==> src/rtl/perf_counter_bank.sv <==
`default_nettype none
// ============================================================================
//  Module      : perf_counter_bank
//  Description : Ten performance counters for the memory-mapped perf I/O.
//                Eight event counters (branch / cache), optionally counted on
//                rising edges only, and two level-counted stall counters.
//                Each counter is cleared by its own strobe from the MMIO
//                decoder and either saturates or wraps at 2^WIDTH-1.
//  Ports       : clk, rst               clock, synchronous active-high reset
//                count_en               global enable (clears act regardless)
//                <name>_event           8 event inputs (branch, caches)
//                if_stall, mem_stall    level-counted stall inputs
//                <name>_count_reset     10 per-counter clear strobes
//                <name>_count           10 registered counter values
//  Revision    : 1.0  initial release
// ============================================================================
module perf_counter_bank #(
  parameter int WIDTH       = 16,
  parameter bit SATURATE    = 1'b1,
  parameter bit EDGE_EVENTS = 1'b1
) (
  input  logic             clk,
  input  logic             rst,
  input  logic             count_en,
  input  logic             br_event,
  input  logic             br_mispredict_event,
  input  logic             icache_hit_event,
  input  logic             icache_miss_event,
  input  logic             dcache_hit_event,
  input  logic             dcache_miss_event,
  input  logic             l2_hit_event,
  input  logic             l2_miss_event,
  input  logic             if_stall,
  input  logic             mem_stall,
  input  logic             br_count_reset,
  input  logic             br_mispredict_count_reset,
  input  logic             icache_hit_count_reset,
  input  logic             icache_miss_count_reset,
  input  logic             dcache_hit_count_reset,
  input  logic             dcache_miss_count_reset,
  input  logic             l2_hit_count_reset,
  input  logic             l2_miss_count_reset,
  input  logic             if_stall_count_reset,
  input  logic             mem_stall_count_reset,
  output logic [WIDTH-1:0] br_count,
  output logic [WIDTH-1:0] br_mispredict_count,
  output logic [WIDTH-1:0] icache_hit_count,
  output logic [WIDTH-1:0] icache_miss_count,
  output logic [WIDTH-1:0] dcache_hit_count,
  output logic [WIDTH-1:0] dcache_miss_count,
  output logic [WIDTH-1:0] l2_hit_count,
  output logic [WIDTH-1:0] l2_miss_count,
  output logic [WIDTH-1:0] if_stall_count,
  output logic [WIDTH-1:0] mem_stall_count
);

  localparam int              c_NUM_CNT = 10;
  localparam int              c_NUM_EV  = 8;
  localparam logic [WIDTH-1:0] c_MAX    = '1;

  // Index order: the eight edge-capable events first, then the two stalls.
  logic [c_NUM_CNT-1:0] w_src;
  logic [c_NUM_CNT-1:0] w_clr;
  logic [c_NUM_CNT-1:0] w_inc;
  logic [WIDTH-1:0]     w_cnt [c_NUM_CNT];
  logic [c_NUM_EV-1:0]  r_ev_q;

  assign w_src = {mem_stall, if_stall,
                  l2_miss_event, l2_hit_event,
                  dcache_miss_event, dcache_hit_event,
                  icache_miss_event, icache_hit_event,
                  br_mispredict_event, br_event};

  assign w_clr = {mem_stall_count_reset, if_stall_count_reset,
                  l2_miss_count_reset, l2_hit_count_reset,
                  dcache_miss_count_reset, dcache_hit_count_reset,
                  icache_miss_count_reset, icache_hit_count_reset,
                  br_mispredict_count_reset, br_count_reset};

  // History tracks the raw inputs every cycle, independent of enable and
  // clears, so a strobe held across an enable toggle is not counted twice.
  always_ff @(posedge clk) begin
    if (rst) begin
      r_ev_q <= '0;
    end else begin
      r_ev_q <= w_src[c_NUM_EV-1:0];
    end
  end

  generate
    for (genvar i = 0; i < c_NUM_CNT; i++) begin : g_inc
      if (i < c_NUM_EV && EDGE_EVENTS) begin : g_edge
        assign w_inc[i] = count_en & w_src[i] & ~r_ev_q[i];
      end else begin : g_level
        assign w_inc[i] = count_en & w_src[i];
      end
    end

    for (genvar i = 0; i < c_NUM_CNT; i++) begin : g_cnt
      logic [WIDTH-1:0] r_cnt;

      // Clear beats increment: a same-cycle event is deliberately dropped.
      always_ff @(posedge clk) begin
        if (rst) begin
          r_cnt <= '0;
        end else if (w_clr[i]) begin
          r_cnt <= '0;
        end else if (w_inc[i]) begin
          if (r_cnt == c_MAX) begin
            r_cnt <= SATURATE ? c_MAX : '0;
          end else begin
            r_cnt <= r_cnt + WIDTH'(1);
          end
        end
      end

      assign w_cnt[i] = r_cnt;
    end
  endgenerate

  assign br_count            = w_cnt[0];
  assign br_mispredict_count = w_cnt[1];
  assign icache_hit_count    = w_cnt[2];
  assign icache_miss_count   = w_cnt[3];
  assign dcache_hit_count    = w_cnt[4];
  assign dcache_miss_count   = w_cnt[5];
  assign l2_hit_count        = w_cnt[6];
  assign l2_miss_count       = w_cnt[7];
  assign if_stall_count      = w_cnt[8];
  assign mem_stall_count     = w_cnt[9];

endmodule
`default_nettype wire

==> config.mk <==
export PLATFORM = asap7
export DESIGN_NAME = perf_counter_bank
export DESIGN_NICKNAME = d
export VERILOG_FILES = /design/src/rtl/perf_counter_bank.sv
export SDC_FILE = /design/constraint.sdc
export NUM_CORES = 1
export LEC_CHECK = 0
export ABC_AREA = 1
export BUFFER_PORTS_ARGS = -buffer_cell BUFx2_ASAP7_75t_R
export CORE_MARGIN = 1
export CORE_UTILIZATION = 42
export CORNER = WC
export CTS_CLUSTER_SIZE = 24
export DETAILED_ROUTE_END_ITERATION = 7
export HOLD_SLACK_MARGIN = 8.0
export PLACE_DENSITY = 0.68
export SLEW_MARGIN = 25
export SYNTH_ARGS = -nofsm -noshare
export SYNTH_HDL_FRONTEND = slang
export SYNTH_SLANG_ARGS = --single-unit
==> constraint.sdc <==
# times in ps, capacitances in fF
create_clock -name clk -period 1060 [get_ports clk]
set_clock_uncertainty 15 [all_clocks]
set_input_delay 53 -clock clk [delete_from_list [all_inputs] [get_ports clk]]
set_output_delay 53 -clock clk [all_outputs]
set_load 5 [all_outputs]
**After elaboration in Yosys (flattened, before gate mapping)**

Cells that the tools add are included.

- Bits of input ports: 23
- Register bits after elaboration: 168
- Memories kept: 0
- Bits in read-only memories: 0
- Memory bits (writable): 0
- Word-level logic and storage cells: 77
- Bits in latches: 0

- $add $sub $neg: 10
- Multipliers: 0
- Div/mod/pow operators: 0
- Bitwise logic cells: 26
- Shift-type cells: 0
- Muxes and demuxes: 10
- Equality and inequality tests: 10
- Reduce and logical (&&, ||, !) cells: 10
- Magnitude comparators: 0

Operators with widths:

| cell | count |
|---|---|
| 16-bit by 1-bit adder with 16-bit output (second input constant) | 10 |
| 16-bit == test (second input constant) | 10 |
| 16-bit two-way mux | 10 |
| 2-bit OR reduction | 10 |
| 1-bit AND | 18 |
| 1-bit inverter | 8 |

**Longest topological paths before layout**

Gate-level depths: netlist of run 1.

- Depth in word-level cells: 2
- Gate-level depth with buffers: 9
- Gate-level depth less buffers: 8

**Worst setup path after synthesis of run 1**

OpenSTA, ideal clock, no wires.

- Path type: flip-flop to flip-flop
- Start: register g_cnt[1].r_cnt[0], in the netlist br_mispredict_count[0]
- End: register g_cnt[1].r_cnt[9], in the netlist br_mispredict_count[9]
- Library setup time: 29.7 ps
- Cell stages (with the launch flop): 9
- Clock period less this slack: 397.4 ps
- Arrival time: 352.7 ps
- Data required time: 1015.3 ps
- Slack: 662.6 ps
- Path buffers: 0
- Cell sequence: DFFHQNx1 > NOR2x2 > NAND2x1 > NOR2x2 > NAND2x2 > INVx2 > NAND2x1 > OAI21x1 > AOI21x1

- Cells in the longest elaborated chain, start to end: 2
- Elaborated cells on any way between the ends: 3
- Classes of those cells: add/sub: 1; eq/ne: 1; mux: 1

RTL lines:

| what | RTL line | text |
|---|---|---|
| start, declared | 100 | `logic [WIDTH-1:0] r_cnt;` |
| start signal, assigned | 110 | `r_cnt <= SATURATE ? c_MAX : '0;` |
| start signal, assigned | 112 | `r_cnt <= r_cnt + WIDTH'(1);` |
| 16-bit by 1-bit adder with 16-bit output or 16-bit == test (tied branches) | 112, 109 |  |
| 16-bit two-way mux (*) | 109 | `if (r_cnt == c_MAX) begin` |

Mark *: on every way between the ends. The rest lies on a longest branch, timed or not.
A chain may end at the register's enable or synchronous reset.

**Worst setup path after layout of run 1**

- Start: register g_cnt[4].r_cnt[6], in the netlist dcache_hit_count[6]
- End: register g_cnt[4].r_cnt[10], in the netlist dcache_hit_count[10]

- Cells in the longest elaborated chain, start to end: 2
- Elaborated cells on any way between the ends: 3
- Classes of those cells: add/sub: 1; eq/ne: 1; mux: 1

RTL lines:

| what | RTL line |
|---|---|
| start, declared | 100 |
| start signal, assigned | 110 |
| start signal, assigned | 112 |
| 16-bit by 1-bit adder with 16-bit output or 16-bit == test (tied branches) | 112, 109 |
| 16-bit two-way mux (*) | 109 |

Marks and branches as above.

==> results of run 1 <==
-- routing by layer --
layer,global-route usage [%],vias to the layer above
M1,-,4443
M4,3.07,109
M6,0,0
M5,1.91,0
M3,16.5,447
M2,19.2,5752
M7,0,-
-- how the worst max path moves through the flow --
stage | slack (ps) | cells after the start | endpoint
6_report | 610 | 5 | dcache_hit_count[10]
5_1_grt | 592 | 5 | dcache_hit_count[10]
4_1_cts | 610 | 5 | dcache_hit_count[10]
3_5_place_dp | 511 | 7 | br_count[14]
3_3_place_gp | 513 | 7 | br_count[14]
2_1_floorplan | 663 | 8 | br_mispredict_count[9]
-- critical path, cell delays in order (launching register included) --
cell,delay (ps)
DFFHQNx1,109
NOR2x1,49
NAND3x1,61
NOR3x1,55
NAND2x1,104
AOI21x1,38
-- where the power goes --
| part | switching (mW) | total [mW] | internal, mW | leakage, nW |
|---|---|---|---|---|
| clock | 0.0553 | 0.143 | 0.0871 | 119 |
| combinational | 0.00928 | 0.0159 | 0.00490 | 1750 |
| sequential | 0.000817 | 0.150 | 0.148 | 424 |
| total | 0.0654 | 0.308 | 0.241 | 2290 |
-- layout by cell type (no fill, tap or decap) --
cell type / instances
AND2x2: 40
AND2x4: 1
AND3x1: 39
AND4x1: 11
AO21x1: 29
AOI21x1: 152
BUFx10: 19
BUFx2: 232
BUFx24: 3
BUFx3: 2
BUFx4: 1
DFFHQNx1: 168
INVx1: 220
INVx2: 12
INVx3: 4
INVx4: 1
NAND2x1: 160
NAND2x2: 11
NAND3x1: 33
NAND3x2: 8
NOR2x1: 189
NOR2x2: 14
NOR3x1: 15
NOR3x2: 1
OA211x2: 4
OA21x2: 23
OA22x2: 1
OA31x2: 1
OAI21x1: 27
OAI22x1: 2
OR2x2: 11
OR3x1: 12
OR3x2: 1
OR4x1: 2
XOR2x2: 76
-- cell type report --
| class | count | area share, % |
|---|---|---|
| Clock buffer | 27 | 3.10 |
| Clock inverter | 3 | 0.121 |
| Inverter | 234 | 5.82 |
| Multi-Input combinational cell | 863 | 52.2 |
| Sequential cell | 168 | 27.2 |
| Tap cell | 140 | 2.27 |
| Timing Repair Buffer | 230 | 9.32 |
-- registers in the layout (all words and copies together) (netlist names) --
signal               flops
dcache_hit_count        16
icache_hit_count        16
dcache_miss_count       16
br_count                16
icache_miss_count       16
l2_hit_count            16
r_ev_q                   8
if_stall_count          16
mem_stall_count         16
br_mispredict_count     16
l2_miss_count           16
-- logic make-up (layout without fill, tap and decap cells) --
logic type	count (synthesis)	count (layout)	synth area share, %
compound gates	239	239	17.3
buf+inv	253	494	7.90
xor+xnor	76	76	7.85
simple gates	548	548	35.4
flops	168	168	31.5
-- repair_timing --
action                     CTS  global route
hold buffers                45             0
hold endpoints to repair   110             0
setup endpoints to repair    0             0
-- through the flow --
stage	instances	setup WS, ps
3_3_place_gp	1588	513
3_5_place_dp	1588	511
6_report	1665	610
4_1_cts	1663	610
5_1_grt	1665	592
2_1_floorplan	1284	663
==> results.md, run 1 <==
- Based on the critical path, the design can be clocked at up to 2.22 GHz.
- Summing every instance area after synthesis gives 155 sq um.
- The overall power after layout is 0.308 mW.
- The post-CTS setup buffer count is 0.
- The chip height is 21.2 um.
- The number of H-tree levels is 4.
- At the later pin of the worst-skew pair, clock insertion delay measures 127 ps.
- The cell at the root of the clock tree is BUFx4.
- The clock slew seen by the registers of the worst setup and hold paths is 25 ps.
- TritonCTS built the clock tree.
- The launching element type of the critical path is a flip-flop.
- The clock sink total is 168.
- The wire length of the first global-routing pass is 4.95 mm.
- Detailed routing inserted a total of 10800 vias.
- The number of distinct standard cells referenced by the synthesized netlist is 34.
- The remaining max-slew budget at the tightest pin is 38.4%.
- In the final layout, the share of cells above drive strength 1 is 30.6%.
- The max-cap violation count is 0.
- The number of warning messages in the yosys log is 1.
- The primary flip-flop cell chosen by synthesis mapping is DFFHQNx1.
- The path with the worst hold slack has its endpoint at icache_hit_count[1].
- The remaining antenna violation count after routing is 0.
- The number of design rule violations left after detail routing is 0.
- A synthesized cell averages 0.121 sq um.
- The final antenna diode count is 0.
- Registers take 49.0 sq um.
- The congestion estimate from routability-driven global placement came to 0.574.
- Setup repair after global routing left no endpoint under its margin.
- The wire length after detailed routing is 3.04 mm.
- The top-level port count is 183.
- In the final layout, the multi-input gates occupy 94.1 sq um.
- The initial core utilization is 42.9%.
- Summed over all layers, the global routing overflow is 0.
- The maximum vdd ir drop is 0.978 mV.
- The worst register-to-register path ends at dcache_hit_count[10].
- The worst setup slack for register-to-register paths is 610 ps.
- For the worst flop-to-flop path, the logic depth is 5.
- The final-report hold violation count is 0.
- The leakage component of the power is 2290 nW.
- The overall die area is 451 sq um.
- Detailed routing placed a total of 1.45 mm of wire on M3.
- Detailed placement ended at an HPWL of 2.40 mm.
- In the synthesized netlist the async set-or-reset flop fraction comes to 0%.
- The number of instances in the synthesized netlist is 1284.
- In the global route stage, overall resource usage came out at 8.34%.
- The top cell type by area accounts for 31.5% of the synthesized area.
- The final non-filler cell area is 180 sq um.
- The detailed-router iteration count before antenna repair is 3.
- The cell area power density is 1710 mW/mm^2.
- The net count of the finished layout is 1537.
- The top metal layer carrying routed signals is M5.
- By area the synthesized netlist is led by DFFHQNx1, AOI21x1, NOR2x1.
- The worst hold slack is 18.7 ps.
- The maximum net fanout on the critical path is 11.
- For the worst setup path, the data arrival time is 547 ps.
- In this run the worst hold path is classified as input pin to flip-flop.
- Relative to the synthesized area, the layout overhead comes to 16.0%.
- The most repeated cell in the gate-level netlist after synthesis is INVx1.
- The floorplan step set the die width to 21.2 um.
- The routed length per placed instance is 1.82 um.
- The origin of the worst setup path is dcache_hit_count[6].
- The final-layout setup total negative slack is 0 ps.
- The setup path with the least slack is of type flip-flop to flip-flop.
- The total count of max-transition violations in the final report came to 0.
- The number of cells on the worst hold path is 5.
- The endpoint required time on the critical path is 1157 ps.
- The area of the core region is 362 sq um.
- The run finished with clean final reports.
- The beginning of the worst hold path is icache_hit_count_reset.
- The filler cells instantiated in the layout total 1876.
- The wire length on M4 is 247 um.
- The transition time at the pin with the least slew margin is 197 ps.
- The source of the worst register-to-register timing path is dcache_hit_count[6].
- After synthesis the netlist holds a flip-flop and latch count of 168.
- The worst path needs 450 ps of the cycle, external delays included.
- The via count of the first global-routing pass came to 10300.
- The dominant cell type by area after synthesis is DFFHQNx1.
- The number of buffers added by the clock tree synthesis step is 17.
- The via density per instance is 6.46.
- The post-detailed-placement cell area is 171 sq um.
- Of the synthesized area, sequential elements account for 31.5%.
- After synthesis, the most frequently instantiated cells are INVx1, NOR2x1, DFFHQNx1, NAND2x1, AOI21x1.
- After detailed routing, the wire length on M2 is 1.27 mm.
- The number of cell rows is 70.
- The number of buffers between clock root and the deepest sink is 2.
- The maximum number of pins on one net before global-route repair is 17.
- The final clock period utilization by the worst path is 42.5%.
- In this run, post-CTS repair resized a total of 0 instances.
- The detailed router finished its first iteration with 156 violations.
- Buffers placed on the I/O ports in this run total 182.
- The core occupancy in the finished layout is 49.7%.
- The number of nets in the synthesized netlist is 1307.
- The critical path endpoint category is a flip-flop.
- The setup violation total in the final timing report is 0.
Power figures use the tool's default switching activity.
==> run 2: changes to the inputs <==
--- a/config.mk
+++ b/config.mk
@@ -5,7 +5,7 @@
 export SDC_FILE = /design/constraint.sdc
 export NUM_CORES = 1
 export LEC_CHECK = 0
-export ABC_AREA = 1
+export ABC_AREA = 0
 export BUFFER_PORTS_ARGS = -buffer_cell BUFx2_ASAP7_75t_R
 export CORE_MARGIN = 1
 export CORE_UTILIZATION = 42
@@ -13,7 +13,7 @@
 export CTS_CLUSTER_SIZE = 24
 export DETAILED_ROUTE_END_ITERATION = 7
 export HOLD_SLACK_MARGIN = 8.0
-export PLACE_DENSITY = 0.68
+export PLACE_DENSITY = 0.7
 export SLEW_MARGIN = 25
 export SYNTH_ARGS = -nofsm -noshare
 export SYNTH_HDL_FRONTEND = slang
==> constraint.sdc (replaced) <==
# times in ps, capacitances in fF
create_clock -name clk -period 460 [get_ports clk]
set_clock_uncertainty 15 [all_clocks]
set_input_delay 23 -clock clk [delete_from_list [all_inputs] [get_ports clk]]
set_output_delay 23 -clock clk [all_outputs]
set_load 5 [all_outputs]
==> results.md, run 2 <==
- The maximum net fanout on the critical path is 10 (was 11).
- The clock sink total is 168 (unchanged).
- The number of placed cells counting well taps is 1335 (was 1588).
- The share of power burned in registers is 50.0% (was 48.6%).
- The arrival time of the worst setup path is 537 ps (was 547 ps).
- The count of buffers from port buffering is 182 (unchanged).
- The final critical-path setup slack is 10.6 ps (was 610 ps).
- The total count of max-transition violations in the final report is 0 (unchanged).
- The dominant cell type by area after synthesis is DFFHQNx1 (unchanged).
- Top cells by instance count after synthesis: INVx1, DFFHQNx1, OA21x2, OR3x1, XNOR2x2 (was INVx1, NOR2x1, DFFHQNx1, NAND2x1, AOI21x1).
- The maximum frequency from static timing analysis came to 2.23 GHz (was 2.22 GHz).
- The endpoint required time on the critical path was 547 ps (was 1157 ps).
- The M2 track utilization from global routing came to 19.1% (was 19.2%).
- The final-layout setup total negative slack is 0 ps (unchanged).
- The fraction of final layout cells with drive strength greater than 1 is 48.6% (was 30.6%).
- The via density per instance was 6.46 (about the same).
- Biggest area contributors in the synthesized netlist: DFFHQNx1, XNOR2x2, OA21x2 (was DFFHQNx1, AOI21x1, NOR2x1).
- The top cell family by delay on the critical path is simple AND/OR/NAND/NOR gates (unchanged).
- The number of buffers between clock root and the deepest sink is 2 (unchanged).
- The initial core utilization is 42.5% (was 42.9%).
- The minimum period implied by the final worst setup slack is 449 ps (was 450 ps).
- The M3 demand-to-capacity share in global routing was 17.0% (was 16.5%).
- The remaining antenna violation count after routing was 0 (unchanged).
- The worst min-delay path category is input pin to flip-flop (unchanged).
- Most frequent cells in the layout: BUFx2, INVx1, DFFHQNx1 (was BUFx2, INVx1, NOR2x1).
- The wire length of the first global-routing pass is 4.15 mm (was 4.95 mm).
- The overall die area came to 367 sq um (was 451 sq um).
- The highest cell delay on the worst timing path is 88 ps (was 109 ps).
- The average cell area after synthesis is 0.127 sq um (was 0.121 sq um).
- The layer with the highest usage after global routing is M2 (unchanged).
- The transition time at the pin with the least slew margin came to 161 ps (was 197 ps).
- The vias after detailed routing came to 9386 (was 10800).
- The share of the synthesized area in the top cell type came to 39.6% (was 31.5%).
- The number of warning messages in the yosys log was 1 (unchanged).
- The top-level port count is 183 (unchanged).
- Unrepaired setup endpoints after global routing: no (unchanged).
- Run status: completed (unchanged).
- The primary flip-flop cell chosen by synthesis mapping was DFFHQNx1 (unchanged).
- The synthesized cell area is 124 sq um (was 155 sq um).
- The fraction of power consumed by combinational cells is 4.9% (was 5.2%).
- The post-CTS setup buffer count is 0 (unchanged).
- The number of distinct standard cells referenced by the synthesized netlist came to 26 (was 34).
- The number of H-tree levels is 4 (unchanged).
- The most frequent standard cell in the layout excluding fill and tap cells is BUFx2 (unchanged).
- The maximum vdd ir drop came to 2.04 mV (was 0.978 mV).
- The launching element type of the critical path is a flip-flop (unchanged).
- The number of synthesized register bits is 168 (unchanged).
- The total global routing overflow is 0 (unchanged).
- The TritonCTS clock tree is built (unchanged).
- The maximum number of pins on one net before global-route repair is 19 (was 17).
- The highest-delay cell along the critical path is DFFHQNx1 (unchanged).
- The core occupancy in the finished layout is 53.6% (was 49.7%).
- The leakage component of the power came to 2320 nW (was 2290 nW).
- Cells along the critical path: OR4x1 > OR4x1 > BUFx2 > NOR2x1 > AO21x1 > AND2x2 (was NOR2x1 > NAND3x1 > NOR3x1 > NAND2x1 > AOI21x1).
- The number of nets in the synthesized netlist was 997 (was 1307).
- The final-report hold violation count is 0 (unchanged).
- The dominant cell type by count on the critical path is OR4x1.
- The wire length after detailed routing is 2.53 mm (was 3.04 mm).
- The number of instances in the synthesized netlist came to 974 (was 1284).
- The worst setup slack for register-to-register paths came to 11 ps (was 610 ps).
- The clock slew seen by the registers of the worst setup and hold paths is 26 ps (was 25 ps).
- The register area share after synthesis is 39.6% (was 31.5%).
- The share of flip-flops with an asynchronous set or reset after synthesis came to 0% (unchanged).
- The filler cell count is 1547 (was 1876).
- The area of the multi-input gates is 64.2 sq um (was 94.1 sq um).
- The total area of sequential cells came to 49.0 sq um (unchanged).
- The area of the core region is 291 sq um (was 362 sq um).
- The final antenna diode count is 0 (unchanged).
- The setup violation total in the final timing report was 0 (unchanged).
- The clock power share is 45.1% (was 46.3%).
- The number of design rule violations left after detail routing came to 0 (unchanged).
- The remaining max-slew budget at the tightest pin came to 49.8% (was 38.4%).
- The max-cap violation count came to 0 (unchanged).
- The setup slack after placement is 12.4 ps (was 511 ps).
- The total global routing track utilization is 8.48% (was 8.34%).
- The critical path endpoint category is a flip-flop (unchanged).
- The final cell count without fillers came to 1454 (was 1665).
- The via count of the first global-routing pass is 9156 (was 10300).
- The final clock period utilization by the worst path was 97.7% (was 42.5%).
- The source-to-sink clock delay at the later pin of the worst-skew pair was 126 ps (was 127 ps).
- The overall power after layout is 0.687 mW (was 0.308 mW).
- The count of buffering cells on the critical path with inverters included is 1 (was 0).
- The number of nets in the final layout was 1339 (was 1537).
- The die span in x is 19.2 um (was 21.2 um).
- The cell area power density is 4400 mW/mm^2 (was 1710 mW/mm^2).
- The number of buffers added by the clock tree synthesis step was 17 (unchanged).
- The global routing usage on M4 is 2.88% (was 3.07%).
- The HPWL after detailed placement came to 1.95 mm (was 2.40 mm).
- The synthesis-to-finish area growth is 26.2% (was 16.0%).
- The most repeated cell in the gate-level netlist after synthesis was INVx1 (unchanged).
- The number of cell rows was 63 (was 70).
- The cell at the root of the clock tree is BUFx4 (unchanged).
- The reported net switching power was 0.150 mW (was 0.0654 mW).
- The routed length per placed instance came to 1.74 um (was 1.82 um).
- The final weighted congestion of routability-driven global placement is 0.535 (was 0.574).
- The violation count after the first detailed-route iteration was 173 (was 156).
- The detailed-router iteration count before antenna repair came to 4 (was 3).
- The net switching share of the total power is 21.8% (was 21.2%).
- The type of the worst setup path is flip-flop to flip-flop (unchanged).
- The chip height came to 19.2 um (was 21.2 um).
- The internal portion of total power is 0.535 mW (was 0.241 mW).
run 2: cell types whose count changed in the layout (fill, tap and decap cells not counted), moves of 60 or more:
cell     previous run  this run
AOI21x1           152        19
XOR2x2             76         0
OR4x1               2        62
NOR2x1            189        49
XNOR2x2             0        87
NAND2x1           160        31
OR3x1              12        87
OA21x2             23        95
BUFx2             232       361
run 2: logic make-up after synthesis:
family / after synthesis / share of synthesized area, %
flops: 168 / 39.6
xor+xnor: 87 / 11.3
buf+inv: 209 / 8.55
compound gates: 178 / 15.3
simple gates: 332 / 25.3
run 2: tightest hold or removal path: cells and delay by family:
family | cells | cell delay (ps)
buffers and inverters | 1 | 49
AND/OR/NAND/NOR | 1 | 51
AO/OA/AOI/OAI | 2 | 48
run 2: timing repair:
| item | in CTS | in global routing |
|---|---|---|
| hold endpoints to repair | 168 | 0 |
| resized for setup | 0 | 2 |
| endpoints found under the setup margin | 0 | 2 |
| hold buffers | 88 | 0 |
run 2: layer usage:
layer  vias to the layer above  routed length [um]
M1                        3899                   -
M6                           0                   0
M5                           0                  79
M7                           -                   0
M2                        4957                1050
M4                         114                 190
M3                         416                1210
run 2: per-stage QoR:
step	instance area (sq um)	hold slack, ps
6_report	156	12.1
5_1_grt	156	8.98
4_1_cts	156	8.77
3_5_place_dp	144	49.7
3_3_place_gp	144	49.5
2_1_floorplan	124	19.0
run 2: cell type report:
cell class,instances,share of cell area (%)
Multi-Input combinational cell,597,41.1
Sequential cell,168,31.4
Timing Repair Buffer,361,16.9
Inverter,171,4.79
Clock buffer,25,3.17
Tap cell,126,2.35
Clock inverter,6,0.374
run 2: power groups by stage:
stage	Sequential (mW)	Clock (mW)	Combinational, mW
CTS	0.344	0.314	0.0338
floorplan	0.356	0	0.0166
detailed placement	0.355	0	0.0249
finish	0.343	0.310	0.0336
global route	0.343	0.324	0.0356
global placement	0.355	0	0.0248
run 2: final timing paths:
| check | startpoint | endpoint | cells after the start |
|---|---|---|---|
| hold / removal | count_en | l2_hit_count[0] | 4 |
| setup / recovery | l2_miss_count[2] | l2_miss_count[11] | 6 |
| hold reg to reg | dcache_hit_count[15] | dcache_hit_count[15] | 1 |
| setup reg to reg | l2_miss_count[2] | l2_miss_count[11] | 6 |
==> run 3: changes to the inputs <==
--- a/config.mk
+++ b/config.mk
@@ -7,13 +7,12 @@
 export LEC_CHECK = 0
 export ABC_AREA = 0
 export BUFFER_PORTS_ARGS = -buffer_cell BUFx2_ASAP7_75t_R
-export CORE_MARGIN = 1
 export CORE_UTILIZATION = 42
 export CORNER = WC
 export CTS_CLUSTER_SIZE = 24
 export DETAILED_ROUTE_END_ITERATION = 7
 export HOLD_SLACK_MARGIN = 8.0
-export PLACE_DENSITY = 0.7
+export PLACE_DENSITY = 0.72
 export SLEW_MARGIN = 25
 export SYNTH_ARGS = -nofsm -noshare
 export SYNTH_HDL_FRONTEND = slang
==> constraint.sdc (replaced) <==
# times in ps, capacitances in fF
create_clock -name clk -period 383 [get_ports clk]
set_clock_uncertainty 15 [all_clocks]
set_input_delay 19.15 -clock clk [delete_from_list [all_inputs] [get_ports clk]]
set_output_delay 19.15 -clock clk [all_outputs]
set_load 5 [all_outputs]
==> results.md, run 3 (synthesis results as in run 2) <==
- Run status: complete, but fails checks (was completed).
- The setup slack after placement was -53.1 ps (was 12.4 ps).
- The top-level port count is 183 (unchanged).
- The detailed-router iteration count before antenna repair is 4 (unchanged).
- The filler cell count is 1447 (was 1547).
- The cell depth of the worst flop-to-flop path came to 5 (was 6).
- The final clock period utilization by the worst path is 113% (was 97.7%).
- The arrival time of the worst setup path was 534 ps (was 537 ps).
- The final critical-path setup slack is -48.3 ps (was 10.6 ps).
- The final antenna diode count is 0 (unchanged).
- The cell area power density is 4700 mW/mm^2 (was 4400 mW/mm^2).
- The endpoint of the worst hold path is l2_miss_count[15] (was l2_hit_count[0]).
- The vias after detailed routing came to 10400 (was 9386).
- The TritonCTS clock tree is built (unchanged).
- The leakage component of the power is 2730 nW (was 2320 nW).
- The minimum period implied by the final worst setup slack is 431 ps (was 449 ps).
- The worst setup slack for register-to-register paths is -48 ps (was 11 ps).
- The area of the core region is 291 sq um (unchanged).
- The post-detailed-placement cell area came to 155 sq um (was 144 sq um).
- The wire length on M4 is 236 um (was 190 um).
- The wire length on M2 is 1.10 mm (was 1.05 mm).
- The die span in x is 19.2 um (unchanged).
- The number of H-tree levels is 4 (unchanged).
- The number of placed cells counting well taps was 1478 (was 1335).
- The final weighted congestion of routability-driven global placement was 0.553 (was 0.535).
- The remaining max-slew budget at the tightest pin is 46.4% (was 49.8%).
- The source of the worst register-to-register timing path is l2_miss_count[0] (was l2_miss_count[2]).
- The wire length after detailed routing is 2.83 mm (was 2.53 mm).
- The beginning of the worst hold path is l2_miss_count_reset (was count_en).
- The via density per instance was 6.33 (was 6.46).
- The net switching share of the total power came to 21.5% (was 21.8%).
- The initial core utilization came to 42.5% (unchanged).
- The fraction of final layout cells with drive strength greater than 1 is 56.2% (was 48.6%).
- The M3 routed wirelength is 1.40 mm (was 1.21 mm).
- The max-cap violation count was 0 (unchanged).
- The cell at the root of the clock tree is BUFx4 (unchanged).
- The number of buffers added by the clock tree synthesis step is 17 (unchanged).
- The total global routing overflow was 0 (unchanged).
- The count of buffers from port buffering is 182 (unchanged).
- The top metal layer carrying routed signals is M5 (unchanged).
- The transition time at the pin with the least slew margin is 172 ps (was 161 ps).
- The worst hold slack is 13.3 ps (was 12.1 ps).
- The violation count after the first detailed-route iteration is 159 (was 173).
- The type of the worst setup path was flip-flop to flip-flop (unchanged).
- The total area of sequential cells is 49.0 sq um (unchanged).
- Most frequent cells in the layout: BUFx2, DFFHQNx1, INVx1 (was BUFx2, INVx1, DFFHQNx1).
- The routed length per placed instance is 1.73 um (was 1.74 um).
- The via count of the first global-routing pass is 9967 (was 9156).
- The critical path endpoint category is a flip-flop (unchanged).
- The number of design rule violations left after detail routing came to 0 (unchanged).
- The number of cells on the worst hold path is 7 (was 4).
- The number of buffers between clock root and the deepest sink is 2 (unchanged).
- The synthesis-to-finish area growth is 39.5% (was 26.2%).
- The total global routing track utilization was 9.29% (was 8.48%).
- The HPWL after detailed placement came to 2.09 mm (was 1.95 mm).
- The worst min-delay path category is input pin to flip-flop (unchanged).
- The remaining antenna violation count after routing is 0 (unchanged).
- The maximum number of pins on one net before global-route repair was 19 (unchanged).
- The overall die area is 367 sq um (unchanged).
- The maximum net fanout on the critical path came to 3 (was 10).
- The final-report hold violation count is 0 (unchanged).
- The clock power share is 43.8% (was 45.1%).
- The total count of max-transition violations in the final report was 0 (unchanged).
- The final cell count without fillers is 1639 (was 1454).
- The clock slew seen by the registers of the worst setup and hold paths was 25 ps (was 26 ps).
- The final reports fail on negative setup slack.
- The maximum vdd ir drop is 2.64 mV (was 2.04 mV).
- Unrepaired setup endpoints after global routing: yes (was no).
- The final non-filler cell area is 172 sq um (was 156 sq um).
- The source-to-sink clock delay at the later pin of the worst-skew pair was 130 ps (was 126 ps).
- The most frequent standard cell in the layout excluding fill and tap cells is BUFx2 (unchanged).
- The final-layout setup total negative slack is -1257 ps (was 0 ps).
- The endpoint of the lowest-slack register-to-register path is l2_miss_count[14] (was l2_miss_count[11]).
- The chip height is 19.2 um (unchanged).
- The fraction of power consumed by combinational cells is 5.4% (was 4.9%).
- The internal portion of total power was 0.634 mW (was 0.535 mW).
- The number of nets in the final layout is 1523 (was 1339).
- The share of power burned in registers is 50.9% (was 50.0%).
- The maximum frequency from static timing analysis is 2.32 GHz (was 2.23 GHz).
- The wire length of the first global-routing pass is 4.48 mm (was 4.15 mm).
- The endpoint required time on the critical path is 486 ps (was 547 ps).
- The number of cell rows was 63 (unchanged).
- The setup violation total in the final timing report is 82 (was 0).
- The area of the multi-input gates came to 65.1 sq um (was 64.2 sq um).
- The clock sink total is 168 (unchanged).
- The reported net switching power is 0.174 mW (was 0.150 mW).
- The launching element type of the critical path was a flip-flop (unchanged).
run 3: power by group through the flow:
stage	logic [mW]	clock network, mW	registers, mW
2_1_floorplan	0.0197	0	0.427
3_3_place_gp	0.0315	0	0.427
3_5_place_dp	0.0317	0	0.427
4_1_cts	0.0432	0.358	0.412
5_1_grt	0.0457	0.371	0.412
6_report	0.0435	0.355	0.412
run 3: worst max-delay path by stage:
| stage | startpoint | cells after the start | to | slack [ps] |
|---|---|---|---|---|
| 2_1_floorplan | l2_miss_count[0] | 7 | l2_miss_count[14] | -122 |
| 3_3_place_gp | icache_miss_count[3] | 5 | icache_miss_count[11] | -47 |
| 3_5_place_dp | icache_miss_count[3] | 5 | icache_miss_count[11] | -53 |
| 4_1_cts | icache_miss_count[1] | 6 | icache_miss_count[14] | -51 |
| 5_1_grt | icache_miss_count[3] | 6 | icache_miss_count[14] | -58 |
| 6_report | l2_miss_count[0] | 5 | l2_miss_count[14] | -48 |
run 3: layout make-up:
class / instances / share of cell area [%]
repair buffers: 544 / 24.3
well taps: 126 / 2.13
clock buffers: 27 / 2.79
multi-input cells: 598 / 37.7
clock inverters: 5 / 0.211
inverters: 171 / 4.42
flip-flops and latches: 168 / 28.4
run 3: layer usage:
layer	up-vias	global-route usage [%]
M7	-	0
M6	0	0
M5	0	2.59
M4	122	3.63
M3	511	19.3
M2	5480	19.7
M1	4267	-
run 3: what timing repair did:
item / in CTS / in global routing
cloned: 3 / 0
pin swaps: 66 / 53
endpoints found under the setup margin: 94 / 125
setup buffers: 24 / 16
hold endpoints to repair: 168 / 0
hold buffers: 88 / 0
gates resized for setup: 37 / 50
run 3: worst max-delay path, cell delays in order, from the launching register on:
cell and delay (ps):
DFFHQNx1 83, OR4x1 69, OR4x1 69, OR4x1 73
OR4x1 58, OA211x2 53
run 3: metrics by stage:
step	power, mW	utilization [%]
floorplan	0.447	-
finish	0.811	59.2
detailed placement	0.458	53.3
global route	0.828	59.2
CTS	0.814	58.4
global placement	0.458	53.3
